## src/rtl/sc_frogger_playfield.sv

```systemverilog
// Frogger 8x8 game-state engine: scrolling lanes, frog, collision, score.
// Optional frog blink when SC_FROGGER_PLAYFIELD_FROG_BLINK_EN is defined.
module sc_frogger_playfield #(
  parameter int DATAWIDTH_BUS = 8,
  parameter int PRESCALER_DATAWIDTH = 23,
  parameter logic [PRESCALER_DATAWIDTH-1:0] PRESCALER_TOP = 23'd5000000,
  parameter logic [DATAWIDTH_BUS-1:0] LANE1_INIT = 8'b11000000,
  parameter logic [DATAWIDTH_BUS-1:0] LANE2_INIT = 8'b00011000,
  parameter logic [DATAWIDTH_BUS-1:0] LANE3_INIT = 8'b10000001,
  parameter logic [DATAWIDTH_BUS-1:0] LANE4_INIT = 8'b00110000,
  parameter logic [DATAWIDTH_BUS-1:0] LANE5_INIT = 8'b00000110,
  parameter logic [DATAWIDTH_BUS-1:0] LANE6_INIT = 8'b01100000,
  parameter logic [2:0] FROG_START_COL = 3'd4
`ifdef SC_FROGGER_PLAYFIELD_FROG_BLINK_EN
  , parameter int BLINK_DATAWIDTH = 22
`endif
) (
  input  logic                     SC_FROGGER_PLAYFIELD_CLOCK_50,
  input  logic                     SC_FROGGER_PLAYFIELD_RESET_InHigh,
  input  logic                     SC_FROGGER_PLAYFIELD_Enable_InHigh,
  input  logic                     SC_FROGGER_PLAYFIELD_Restart_InHigh,
  input  logic                     SC_FROGGER_PLAYFIELD_upButton_In,
  input  logic                     SC_FROGGER_PLAYFIELD_leftButton_In,
  input  logic                     SC_FROGGER_PLAYFIELD_rightButton_In,
  output logic [DATAWIDTH_BUS-1:0] SC_FROGGER_PLAYFIELD_row0_Out,
  output logic [DATAWIDTH_BUS-1:0] SC_FROGGER_PLAYFIELD_row1_Out,
  output logic [DATAWIDTH_BUS-1:0] SC_FROGGER_PLAYFIELD_row2_Out,
  output logic [DATAWIDTH_BUS-1:0] SC_FROGGER_PLAYFIELD_row3_Out,
  output logic [DATAWIDTH_BUS-1:0] SC_FROGGER_PLAYFIELD_row4_Out,
  output logic [DATAWIDTH_BUS-1:0] SC_FROGGER_PLAYFIELD_row5_Out,
  output logic [DATAWIDTH_BUS-1:0] SC_FROGGER_PLAYFIELD_row6_Out,
  output logic [DATAWIDTH_BUS-1:0] SC_FROGGER_PLAYFIELD_row7_Out,
  output logic                     SC_FROGGER_PLAYFIELD_EndGame_Out,
  output logic [3:0]               SC_FROGGER_PLAYFIELD_Score_Out
);

  localparam int W = DATAWIDTH_BUS;
  localparam int P = PRESCALER_DATAWIDTH;
  typedef logic [W-1:0] row_t;

  function automatic row_t lane_init(input int i);
    case (i)
      1: return LANE1_INIT;
      2: return LANE2_INIT;
      3: return LANE3_INIT;
      4: return LANE4_INIT;
      5: return LANE5_INIT;
      default: return LANE6_INIT;
    endcase
  endfunction

  function automatic row_t init_row(input int r);
    if (r == 0) return row_t'(1) << FROG_START_COL;
    if (r >= 1 && r <= 6) return lane_init(r);
    return '0;
  endfunction

  row_t       lane_q [1:6];
  row_t       lane_d [1:6];
  row_t       row_q [0:7];
  row_t       row_d [0:7];
  logic [2:0] frow_q, frow_d, fcol_q, fcol_d;
  logic [2:0] btn_q, btn_d, pulse;
  logic [3:0] score_q, score_d, sout_q, sout_d;
  logic [P-1:0] presc_q, presc_d;
  logic       dead_q, dead_d, end_q, end_d;
  logic       active, tick, hit, show;

`ifdef SC_FROGGER_PLAYFIELD_FROG_BLINK_EN
  logic [BLINK_DATAWIDTH-1:0] blink_q, blink_d;
`endif

  always_comb begin
    active  = SC_FROGGER_PLAYFIELD_Enable_InHigh & ~dead_q;
    btn_d   = {SC_FROGGER_PLAYFIELD_upButton_In,
               SC_FROGGER_PLAYFIELD_leftButton_In,
               SC_FROGGER_PLAYFIELD_rightButton_In};
    pulse   = btn_d & ~btn_q;
    tick    = active && (presc_q == PRESCALER_TOP - 1'b1);
    presc_d = presc_q;
    frow_d  = frow_q;
    fcol_d  = fcol_q;
    score_d = score_q;
    for (int i = 1; i <= 6; i++) lane_d[i] = lane_q[i];
    if (active) presc_d = tick ? '0 : presc_q + 1'b1;
    // odd lanes drift toward the MSB, even lanes toward the LSB
    if (tick) begin
      for (int i = 1; i <= 6; i++) begin
        if (i % 2 == 1) lane_d[i] = {lane_q[i][W-2:0], lane_q[i][W-1]};
        else            lane_d[i] = {lane_q[i][0], lane_q[i][W-1:1]};
      end
    end
    if (active) begin
      unique case (1'b1)
        pulse[2]: begin
          if (frow_q == 3'd6) begin
            frow_d  = '0;
            fcol_d  = FROG_START_COL;
            score_d = score_q + 4'd1;
          end else begin
            frow_d = frow_q + 3'd1;
          end
        end
        pulse[1]: if (fcol_q != 3'd7) fcol_d = fcol_q + 3'd1;
        pulse[0]: if (fcol_q != 3'd0) fcol_d = fcol_q - 3'd1;
        default: ;
      endcase
    end
    hit = 1'b0;
    for (int i = 1; i <= 6; i++)
      if (frow_d == 3'(i)) hit = lane_d[i][fcol_d];
    dead_d = dead_q | hit;
`ifdef SC_FROGGER_PLAYFIELD_FROG_BLINK_EN
    blink_d = SC_FROGGER_PLAYFIELD_Enable_InHigh ? blink_q + 1'b1 : blink_q;
    show    = ~blink_q[BLINK_DATAWIDTH-1] | dead_q;
`else
    show    = 1'b1;
`endif
    for (int r = 0; r < 8; r++)
      row_d[r] = (show && frow_q == 3'(r)) ? row_t'(1) << fcol_q : '0;
    for (int i = 1; i <= 6; i++) row_d[i] = row_d[i] | lane_q[i];
    end_d  = dead_q;
    sout_d = score_q;
    if (SC_FROGGER_PLAYFIELD_Restart_InHigh) begin
      for (int i = 1; i <= 6; i++) lane_d[i] = lane_init(i);
      for (int r = 0; r < 8; r++) row_d[r] = init_row(r);
      frow_d  = '0;
      fcol_d  = FROG_START_COL;
      dead_d  = 1'b0;
      score_d = '0;
      presc_d = '0;
      btn_d   = '0;
      end_d   = 1'b0;
      sout_d  = '0;
`ifdef SC_FROGGER_PLAYFIELD_FROG_BLINK_EN
      blink_d = '0;
`endif
    end
  end

  always_ff @(posedge SC_FROGGER_PLAYFIELD_CLOCK_50) begin
    if (SC_FROGGER_PLAYFIELD_RESET_InHigh) begin
      for (int i = 1; i <= 6; i++) lane_q[i] <= lane_init(i);
      for (int r = 0; r < 8; r++) row_q[r] <= init_row(r);
      frow_q  <= '0;
      fcol_q  <= FROG_START_COL;
      dead_q  <= 1'b0;
      score_q <= '0;
      presc_q <= '0;
      btn_q   <= '0;
      end_q   <= 1'b0;
      sout_q  <= '0;
`ifdef SC_FROGGER_PLAYFIELD_FROG_BLINK_EN
      blink_q <= '0;
`endif
    end else begin
      for (int i = 1; i <= 6; i++) lane_q[i] <= lane_d[i];
      for (int r = 0; r < 8; r++) row_q[r] <= row_d[r];
      frow_q  <= frow_d;
      fcol_q  <= fcol_d;
      dead_q  <= dead_d;
      score_q <= score_d;
      presc_q <= presc_d;
      btn_q   <= btn_d;
      end_q   <= end_d;
      sout_q  <= sout_d;
`ifdef SC_FROGGER_PLAYFIELD_FROG_BLINK_EN
      blink_q <= blink_d;
`endif
    end
  end

  assign SC_FROGGER_PLAYFIELD_row0_Out    = row_q[0];
  assign SC_FROGGER_PLAYFIELD_row1_Out    = row_q[1];
  assign SC_FROGGER_PLAYFIELD_row2_Out    = row_q[2];
  assign SC_FROGGER_PLAYFIELD_row3_Out    = row_q[3];
  assign SC_FROGGER_PLAYFIELD_row4_Out    = row_q[4];
  assign SC_FROGGER_PLAYFIELD_row5_Out    = row_q[5];
  assign SC_FROGGER_PLAYFIELD_row6_Out    = row_q[6];
  assign SC_FROGGER_PLAYFIELD_row7_Out    = row_q[7];
  assign SC_FROGGER_PLAYFIELD_EndGame_Out = end_q;
  assign SC_FROGGER_PLAYFIELD_Score_Out   = sout_q;

endmodule

```

## config.mk

```make
export PLATFORM = asap7
export DESIGN_NAME = sc_frogger_playfield
export DESIGN_NICKNAME = d
export VERILOG_FILES = /design/src/rtl/sc_frogger_playfield.sv
export SDC_FILE = /design/constraint.sdc
export NUM_CORES = 1
export LEC_CHECK = 0
export BUFFER_PORTS_ARGS = -buffer_cell BUFx2_ASAP7_75t_R
export CORE_MARGIN = 1
export CORE_UTILIZATION = 44
export CORNER = BC
export DETAILED_ROUTE_END_ITERATION = 8
export MAX_ROUTING_LAYER = M5
export PLACE_DENSITY = 0.72
export SYNTH_ARGS = -nofsm -noshare
export SYNTH_HDL_FRONTEND = slang
export SYNTH_SLANG_ARGS = --single-unit
```

## constraint.sdc

```tcl
# times in ps, capacitances in fF
create_clock -name SC_FROGGER_PLAYFIELD_CLOCK_50 -period 353 [get_ports SC_FROGGER_PLAYFIELD_CLOCK_50]
set_input_delay 70.6 -clock SC_FROGGER_PLAYFIELD_CLOCK_50 [delete_from_list [all_inputs] [get_ports SC_FROGGER_PLAYFIELD_CLOCK_50]]
set_output_delay 70.6 -clock SC_FROGGER_PLAYFIELD_CLOCK_50 [all_outputs]
set_load 2 [all_outputs]
```

==> flow_summary.ini, run 1 <==
[status]
status = finished, final reports clean

[routing]
detail-route-antenna-nets = 0
firstDrtPassIters = 4
num_vias = 7205
wl_per_cell_um = 2.10
finalWirelength_um = 2130
drc = 0
vias_per_cell = 7.13
drt_iter0_drc = 204

[pwr]
vdd_drop_max_uv = 6310
power_density_nw_per_um2 = 12700
p_total_uw = 1510
power.leakage_uw = 0.0799

[floorplan]
die_area_um2 = 305
die_x_um = 17.5
rows = 56
fp.coreArea_um2 = 233
start_util = 0.452
io_pins = 76
die_h_um = 17.5

[setup_path]
regToRegEndpoint = dead_q$_SDFF_PP0_
path_buf_inv = 1
path_depth = 10
critPathMaxStageDelay_ps = 48
timing.reg2reg.setup_slack_ps = 32
cp_cell_sequence = AND4x1 > AND5x1 > AND2x2 > BUFx6f > NAND2x1 > AOI21x1 > AO211x2 > OA31x2 > AO211x2 > OA31x2
reg2reg_depth = 10
reg2reg_from = presc_q[16]$_SDFFE_PP0P_
cp_data_required_time_ps = 407
critPathTopFamily = simple AND/OR/NAND/NOR gates
cpMaxStageDelayCell = DFFHQNx1
cp-start-kind = flop
path_max_fanout = 26
cp.arrival_ps = 375
endpoint_kind = flop
path_class = flop to flop
crit_start = presc_q[16]$_SDFFE_PP0P_
cp-endpoint = dead_q$_SDFF_PP0_

[logic_synthesis]
synth_area_per_cell_um2 = 0.128
synth_top_area_frac = 0.427
ys_top_cells_by_area = DFFHQNx1 43%, OA211x2 6.5%, NOR2x1 5.3%, INVx1 5.1%, OA21x2 5.0%
syn_nets = 831
syn_area_um2 = 105
yosys_warnings = 3
async_reset_ff_frac = 0
synthCells = 824
ys_ff_latch = 154
yosys-top-cells-count = 154 x DFFHQNx1, 123 x INVx1, 64 x NOR2x1, 59 x OA211x2
synth.distinct_cells = 42
yosysSeqAreaShare = 0.427
yosys.area.top_type = DFFHQNx1
synth_top_flop_cell = DFFHQNx1
yosysMostFrequentCell = DFFHQNx1

[sta]
maxSlewViolCount = 0
finalClockSkew_ps = 4.53
finalHoldViolations = 0
relSlewSlack = 0.564
worst_pin_slew_ps = 140
finalCriticalPeriod_ps = 321
setup-tns-final_ps = 0
setup_viol = 0
clock.fmax_ghz = 3.11
finalCritPeriodShare = 0.910
rsz0062_at_grt = false

[grt]
grt_max_degree = 54
overflow = 0
grt_pass1_vias = 6391
grt_usage = 0.111
grt_first_pass_wirelength_um = 3300

[layout]
multiInputGateArea_um2 = 51.1
fin_nets = 893
fill_cells = 1185
antenna_cells = 0
layout-drive-gt1-share = 0.353
regArea_um2 = 44.9
area_growth_syn_to_layout_pct = 13.5

[clocking]
cts_root_buf = BUFx4
cts_made_buffers = 17
htree_num_levels = 4
clk_latency_ps = 63
cts_tree = done
cts_sinks = 154
cts_buffer_depth = 2
postCtsHoldBufs = 0
clkSlewWorstSetupHoldPaths_ps = 14
cts_resized = 0
post_cts.repair.setup_buffers = 0

[place]
dp_hpwl_um = 1520
gp_routability_congestion = 0.639
place.port_buffers = 75

[job]
cap_violations = 0

[worst_hold_path]
worstHoldPathType = input port to flop
logic make-up after synthesis:
kind of cell / synth area share
buffers and inverters: 0.0873
DFF: 0.427
xor gates and xnor gates: 0.0185
and+or+nand+nor: 0.242
AOI/OAI and AO/OA: 0.225
stage by stage:
| stage | cell area [µm²] | util | setup WS (ps) | hold slack [ps] | cells |
|---|---|---|---|---|---|
| 2_1_floorplan | 105 | - | 26.7 | 39.7 | 824 |
| 3_3_place_gp | 112 | 0.481 | 17.2 | 40.6 | 979 |
| 3_5_place_dp | 112 | 0.481 | 15.7 | 41.0 | 979 |
| 4_1_cts | 119 | 0.512 | 35.0 | 23.0 | 1011 |
| 5_1_grt | 119 | 0.512 | 21.5 | 21.6 | 1011 |
| 6_report | 119 | 0.512 | 31.8 | 22.9 | 1011 |
where the power goes:
group / switching [µW] / internal [µW] / total [µW]
Combinational: 56.9 / 40.5 / 97.4
Sequential: 3.20 / 660 / 663
Clock: 307 / 445 / 752
cell type report:
class	count	area share
clock buffers	21	0.0429
clock inverters	11	0.0188
inverters	123	0.0451
multi-input cells	496	0.428
flip-flops and latches	154	0.377
well taps	112	0.0274
repair buffers	94	0.0608
registers in the layout, indices dropped and copies added (netlist names):
name / flops
row_q: 64
lane_q: 48
presc_q: 23
SC_FROGGER_PLAYFIELD_Score_Out: 4
score_q: 4
btn_q: 3
fcol_q: 3
frow_q: 3
SC_FROGGER_PLAYFIELD_EndGame_Out: 1
dead_q: 1
how the worst min path moves through the flow:
stage	from	endpoint	slack, ps	cells past startpoint
CTS	SC_FROGGER_PLAYFIELD_upButton_In	btn_q[2]$_SDFF_PP0_	23	2
global placement	score_q[3]$_SDFFE_PP0P_	SC_FROGGER_PLAYFIELD_Score_Out[3]$_SDFF_PP0_	41	1
floorplan	score_q[0]$_SDFFE_PP0P_	SC_FROGGER_PLAYFIELD_Score_Out[0]$_SDFF_PP0_	40	1
finish	SC_FROGGER_PLAYFIELD_leftButton_In	btn_q[1]$_SDFF_PP0_	23	2
global route	SC_FROGGER_PLAYFIELD_upButton_In	btn_q[2]$_SDFF_PP0_	22	2
detailed placement	score_q[3]$_SDFFE_PP0P_	SC_FROGGER_PLAYFIELD_Score_Out[3]$_SDFF_PP0_	41	1
per-layer routing:
layer,vias to the layer above,GRT usage,wire length [µm]
M3,408,0.166,1020
M4,60,0.0220,188
M1,2905,-,-
M7,-,-,0
M2,3832,0.198,838
M5,0,0.0293,84
M6,0,-,0
cells in the final DEF (no fill, tap or decap), types with 35 or more instances in the layout:
cell type / n
DFFHQNx1: 154
INVx1: 123
BUFx2: 75
NOR2x1: 63
OA211x2: 59
OA21x2: 51
NAND2x1: 51
AO21x1: 47
AND3x1: 43
OR3x1: 35
(Power assumes the default switching activity.)
==> inputs of run 2 (changes only) <==
--- a/config.mk
+++ b/config.mk
@@ -6,10 +6,12 @@
 export NUM_CORES = 1
 export LEC_CHECK = 0
 export BUFFER_PORTS_ARGS = -buffer_cell BUFx2_ASAP7_75t_R
+export CAP_MARGIN = 0
 export CORE_MARGIN = 1
 export CORE_UTILIZATION = 44
 export CORNER = BC
 export DETAILED_ROUTE_END_ITERATION = 8
+export GPL_TIMING_DRIVEN = 0
 export MAX_ROUTING_LAYER = M5
 export PLACE_DENSITY = 0.72
 export SYNTH_ARGS = -nofsm -noshare
==> constraint.sdc (replaced) <==
# times in ps, capacitances in fF
create_clock -name SC_FROGGER_PLAYFIELD_CLOCK_50 -period 343 [get_ports SC_FROGGER_PLAYFIELD_CLOCK_50]
set_input_delay 68.6 -clock SC_FROGGER_PLAYFIELD_CLOCK_50 [delete_from_list [all_inputs] [get_ports SC_FROGGER_PLAYFIELD_CLOCK_50]]
set_output_delay 68.6 -clock SC_FROGGER_PLAYFIELD_CLOCK_50 [all_outputs]
set_load 2 [all_outputs]
==> run 2 against run 1 <==
Compared with the run above: global-route usage rose by 0.82 points; sequential share of layout area down 0.39 points; clock skew grew 0.54 ps; die area stayed put; clock power fell by 6.8%; register-to-register slack got worse by 19 ps; non-clock buffer count increased by 32; via count increased by 2.4%; combinational power increased by 9.9%; worst setup slack worse by 19 ps; critical path type unchanged; largest power group unchanged; highest routed layer unchanged.
==> flow_summary.ini, run 2 (same netlist as run 1, synthesis figures left out) <==
[grt]
grt_first_pass_wirelength_um = 3500
grt_pass1_vias = 6601
grt_max_degree = 18
overflow = 0
grt_usage = 0.119

[worst_hold_path]
worstHoldPathType = input port to flop
min_path_cells = 2
min_to = btn_q[1]$_SDFF_PP0_
hold_start = SC_FROGGER_PLAYFIELD_leftButton_In

[clocking]
cts_sinks = 154
htree_num_levels = 4
cts_made_buffers = 17
cts_tree = done
clk_latency_ps = 64
cts_buffer_depth = 2
clkSlewWorstSetupHoldPaths_ps = 16
post_cts.repair.setup_buffers = 0
cts_resized = 0
postCtsHoldBufs = 0
cts_root_buf = BUFx4

[layout]
fin_nets = 925
largest_register_ffs = 64
fill_cells = 1179
layout-drive-gt1-share = 0.374
area_growth_syn_to_layout_pct = 14.6
final_common_cell = DFFHQNx1
antenna_cells = 0
max_flop_register = row_q
regArea_um2 = 44.9
multiInputGateArea_um2 = 51.0
top_regs = row_q x64, lane_q x48, presc_q x23
mostFrequentLayoutCells = 154 x DFFHQNx1, 123 x INVx1, 121 x BUFx2

[setup_path]
endpoint_kind = flop
timing.reg2reg.setup_slack_ps = 13
reg2reg_depth = 11
cp-start-kind = flop
regToRegEndpoint = dead_q$_SDFF_PP0_
cp.arrival_ps = 385
path_max_fanout = 10
reg2reg_from = fcol_q[0]$_SDFF_PP0_
path_class = flop to flop
cp_data_required_time_ps = 398

[sta]
maxSlewViolCount = 0
finalCritPeriodShare = 0.962
worst_pin_slew_ps = 69.4
setup_ws_ps = 13.2
holdWs_ps = 21.4
finalClockSkew_ps = 5.08
finalCriticalPeriod_ps = 330
rsz0062_at_grt = false
clock.fmax_ghz = 3.03
finalHoldViolations = 0
relSlewSlack = 0.783
setup-tns-final_ps = 0
setup_viol = 0

[routing]
finalWirelength_um = 2300
num_vias = 7377
drc = 0
detail-route-antenna-nets = 0
firstDrtPassIters = 4
vias_per_cell = 7.07
wl_per_cell_um = 2.21
drt_iter0_drc = 294

[job]
cap_violations = 0

[pwr]
power.switching_uw = 395
comb_power_share = 0.072
p_seq_frac = 0.457
pwr-share-clk = 0.471
switching_share = 0.265
vdd_drop_max_uv = 4360
power_density_nw_per_um2 = 12400
power.leakage_uw = 0.0808
internal-power_uw = 1090

[floorplan]
io_pins = 76
rows = 56
die_h_um = 17.5
start_util = 0.452
die_x_um = 17.5
die_area_um2 = 305
fp.coreArea_um2 = 233

[place]
dp_slack_ps = -14.0
gp_routability_congestion = 0.652
place.port_buffers = 75
dp_hpwl_um = 1690

[status]
status = finished, final reports clean
run 2: final cells by class:
class                      count  area share
buffer                        51      0.0315
clock buffer                  19      0.0335
clock inverter                13      0.0217
inverter                     123      0.0447
multi-input combinational    496       0.423
sequential                   154       0.373
tap                          112      0.0271
timing repair buffer          75      0.0454
run 2: per-layer routing:
metal,vias to the layer above,wire (µm),track usage
M1,2970,-,-
M5,0,86,0.0290
M4,79,228,0.0290
M7,-,0,-
M6,0,0,-
M3,489,1100,0.181
M2,3839,882,0.208
run 2: per-stage QoR:
step | power (µW) | util | cell area [µm²] | instances
3_3_place_gp | 809 | 0.489 | 114 | 1011
3_5_place_dp | 809 | 0.489 | 114 | 1011
2_1_floorplan | 792 | - | 105 | 824
5_1_grt | 1520 | 0.518 | 120 | 1043
4_1_cts | 1490 | 0.518 | 120 | 1043
6_report | 1490 | 0.518 | 120 | 1043
run 2: worst max-delay path by stage:
| stage | start | end | slack (ps) |
|---|---|---|---|
| finish | fcol_q[0]$_SDFF_PP0_ | dead_q$_SDFF_PP0_ | 13 |
| CTS | fcol_q[0]$_SDFF_PP0_ | dead_q$_SDFF_PP0_ | 18 |
| global route | fcol_q[0]$_SDFF_PP0_ | dead_q$_SDFF_PP0_ | 8 |
| detailed placement | SC_FROGGER_PLAYFIELD_upButton_In | dead_q$_SDFF_PP0_ | -14 |
| global placement | SC_FROGGER_PLAYFIELD_Enable_InHigh | dead_q$_SDFF_PP0_ | -14 |
| floorplan | SC_FROGGER_PLAYFIELD_upButton_In | dead_q$_SDFF_PP0_ | 19 |
run 2: power by group through the flow:
stage / logic (µW) / registers [µW] / clock network (µW)
finish: 107 / 681 / 701
floorplan: 88.2 / 704 / 0
detailed placement: 105 / 704 / 0
global route: 109 / 681 / 729
global placement: 105 / 704 / 0
CTS: 105 / 682 / 706
run 2: critical path, stage by stage (launching register included):
cell and delay (ps):
DFFHQNx1 54, NAND3x2 39, AOI22x1 15, AO32x1 30
BUFx3 23, AO21x1 18, BUFx2 21, AND2x2 27
OA211x2 26, OR4x1 29, OAI22x1 12, OA31x2 23
==> inputs of run 3 (changes only) <==
--- a/config.mk
+++ b/config.mk
@@ -5,13 +5,14 @@
 export SDC_FILE = /design/constraint.sdc
 export NUM_CORES = 1
 export LEC_CHECK = 0
-export BUFFER_PORTS_ARGS = -buffer_cell BUFx2_ASAP7_75t_R
+export BUFFER_PORTS_ARGS = -buffer_cell BUFx4_ASAP7_75t_R
 export CAP_MARGIN = 0
 export CORE_MARGIN = 1
 export CORE_UTILIZATION = 44
 export CORNER = BC
 export DETAILED_ROUTE_END_ITERATION = 8
 export GPL_TIMING_DRIVEN = 0
+export HOLD_SLACK_MARGIN = 2.0
 export MAX_ROUTING_LAYER = M5
 export PLACE_DENSITY = 0.72
 export SYNTH_ARGS = -nofsm -noshare
==> run 3 against run 2 <==
Compared with the run above: worst hold slack better by 3.8 ps; combinational power hardly changed; register-to-register slack got worse by 3 ps; cell area increased by 1.9%; clock power is 14% higher; first-iteration DRC count is 6.8% lower; critical path type unchanged; largest cell class unchanged; largest power group unchanged.
==> flow_summary.ini, run 3 (same netlist as run 1, synthesis figures left out) <==
[grt]
grt_max_degree = 17
grt_usage = 0.117
grt_first_pass_wirelength_um = 3440
grt_pass1_vias = 6495
overflow = 0

[place]
dp_slack_ps = -16.8
place.port_buffers = 75
dp_hpwl_um = 1680
place_area_um2 = 116
gp_routability_congestion = 0.651

[setup_path]
path_buf_inv = 2
cp.arrival_ps = 385
reg2reg_from = fcol_q[0]$_SDFF_PP0_
timing.reg2reg.setup_slack_ps = 10
cp-start-kind = flop
reg2reg_depth = 11
cpMaxStageDelayCell = DFFHQNx1
cp_cell_sequence = NAND3x2 > AOI22x1 > AO32x1 > BUFx3 > AO21x1 > BUFx2 > AND2x2 > OA211x2 > OR4x1 > OAI22x1 > OA31x2
critPathMaxStageDelay_ps = 52
regToRegEndpoint = dead_q$_SDFF_PP0_
cp_data_required_time_ps = 395
critPathTopFamily = compound AO/OA/AOI/OAI gates
endpoint_kind = flop
path_max_fanout = 10
path_class = flop to flop

[layout]
largest_register_ffs = 64
final_common_cell = DFFHQNx1
max_flop_register = row_q
top_regs = row_q x64, lane_q x48, presc_q x23
area_growth_syn_to_layout_pct = 16.9
antenna_cells = 0
fin_nets = 925
stdcell_area_um2 = 123
layout-drive-gt1-share = 0.374
mostFrequentLayoutCells = 154 x DFFHQNx1, 123 x INVx1, 76 x BUFx4

[clocking]
clkSlewWorstSetupHoldPaths_ps = 13
cts_made_buffers = 17
post_cts.repair.setup_buffers = 0
clk_latency_ps = 69
postCtsHoldBufs = 0
cts_root_buf = BUFx4
cts_sinks = 154
cts_resized = 0
cts_buffer_depth = 2
htree_num_levels = 4
cts_tree = done

[pwr]
power_density_nw_per_um2 = 12900
vdd_drop_max_uv = 5340
power.leakage_uw = 0.0853
p_total_uw = 1590

[floorplan]
die_x_um = 17.5
rows = 56
start_util = 0.452
io_pins = 76
die_h_um = 17.5
die_area_um2 = 305
fp.coreArea_um2 = 233

[sta]
rsz0062_at_grt = false
relSlewSlack = 0.785
maxSlewViolCount = 0
worst_pin_slew_ps = 68.7
finalCritPeriodShare = 0.970
setup_viol = 0
holdWs_ps = 25.2
setup-tns-final_ps = 0
clock.fmax_ghz = 3.00
finalClockSkew_ps = 10.7
setup_ws_ps = 10.2
finalCriticalPeriod_ps = 333
finalHoldViolations = 0

[routing]
wl_per_cell_um = 2.19
num_vias = 7473
finalWirelength_um = 2290
vias_per_cell = 7.16
detail-route-antenna-nets = 0
drc = 0
firstDrtPassIters = 4
drt_iter0_drc = 274

[worst_hold_path]
min_to = btn_q[1]$_SDFF_PP0_
hold_start = SC_FROGGER_PLAYFIELD_leftButton_In
min_path_cells = 2
worstHoldPathType = input port to flop

[status]
status = finished, final reports clean

[job]
cap_violations = 0
## run 3: changes by cell type in the layout (fill, tap and decap cells not counted), sizes merged
| cell | delta |
|---|---|
| BUF | +4 |
| CKINVDC | -4 |
## run 3: worst max-delay path by stage
stage,startpoint,to,slack [ps],cells after the start
6_report,fcol_q[0]$_SDFF_PP0_,dead_q$_SDFF_PP0_,10,11
5_1_grt,fcol_q[0]$_SDFF_PP0_,dead_q$_SDFF_PP0_,7,11
3_5_place_dp,SC_FROGGER_PLAYFIELD_upButton_In,dead_q$_SDFF_PP0_,-17,12
2_1_floorplan,SC_FROGGER_PLAYFIELD_upButton_In,dead_q$_SDFF_PP0_,19,11
3_3_place_gp,SC_FROGGER_PLAYFIELD_upButton_In,dead_q$_SDFF_PP0_,-17,11
4_1_cts,fcol_q[0]$_SDFF_PP0_,dead_q$_SDFF_PP0_,17,11
## run 3: stage by stage
stage	util	instances
after floorplan	-	824
after global placement	0.498	1011
after detailed placement	0.498	1011
after CTS	0.528	1043
after global routing	0.528	1043
final	0.528	1043
## run 3: area by class of cell
class	instances	area [µm²]
timing repair buffer	75	7.65
fill	1254	110
buffer	51	3.79
clock inverter	9	1.21
sequential	154	44.9
multi-input combinational	496	51.0
tap	112	3.27
clock buffer	23	5.58
inverter	123	5.38
## run 3: layer usage
layer / track usage / vias to the layer above / wire, µm
M1: - / 2970 / -
M2: 0.210 / 3950 / 909
M3: 0.177 / 489 / 1090
M4: 0.0234 / 64 / 217
M5: 0.0277 / 0 / 75
M6: - / 0 / 0
M7: - / - / 0
## run 3: power by group
part | leakage, µW | internal, µW | switching, µW
sequential | 0.0243 | 679 | 2.40
clock | 0.00631 | 493 | 305
combinational | 0.0547 | 44.6 | 62.8
## run 3: worst register-to-register path: stages (launching register included)
cell and delay (ps):
DFFHQNx1 52, NAND3x2 39, AOI22x1 17, AO32x1 30
BUFx3 23, AO21x1 19, BUFx2 20, AND2x2 29
OA211x2 27, OR4x1 29, OAI22x1 13, OA31x2 23
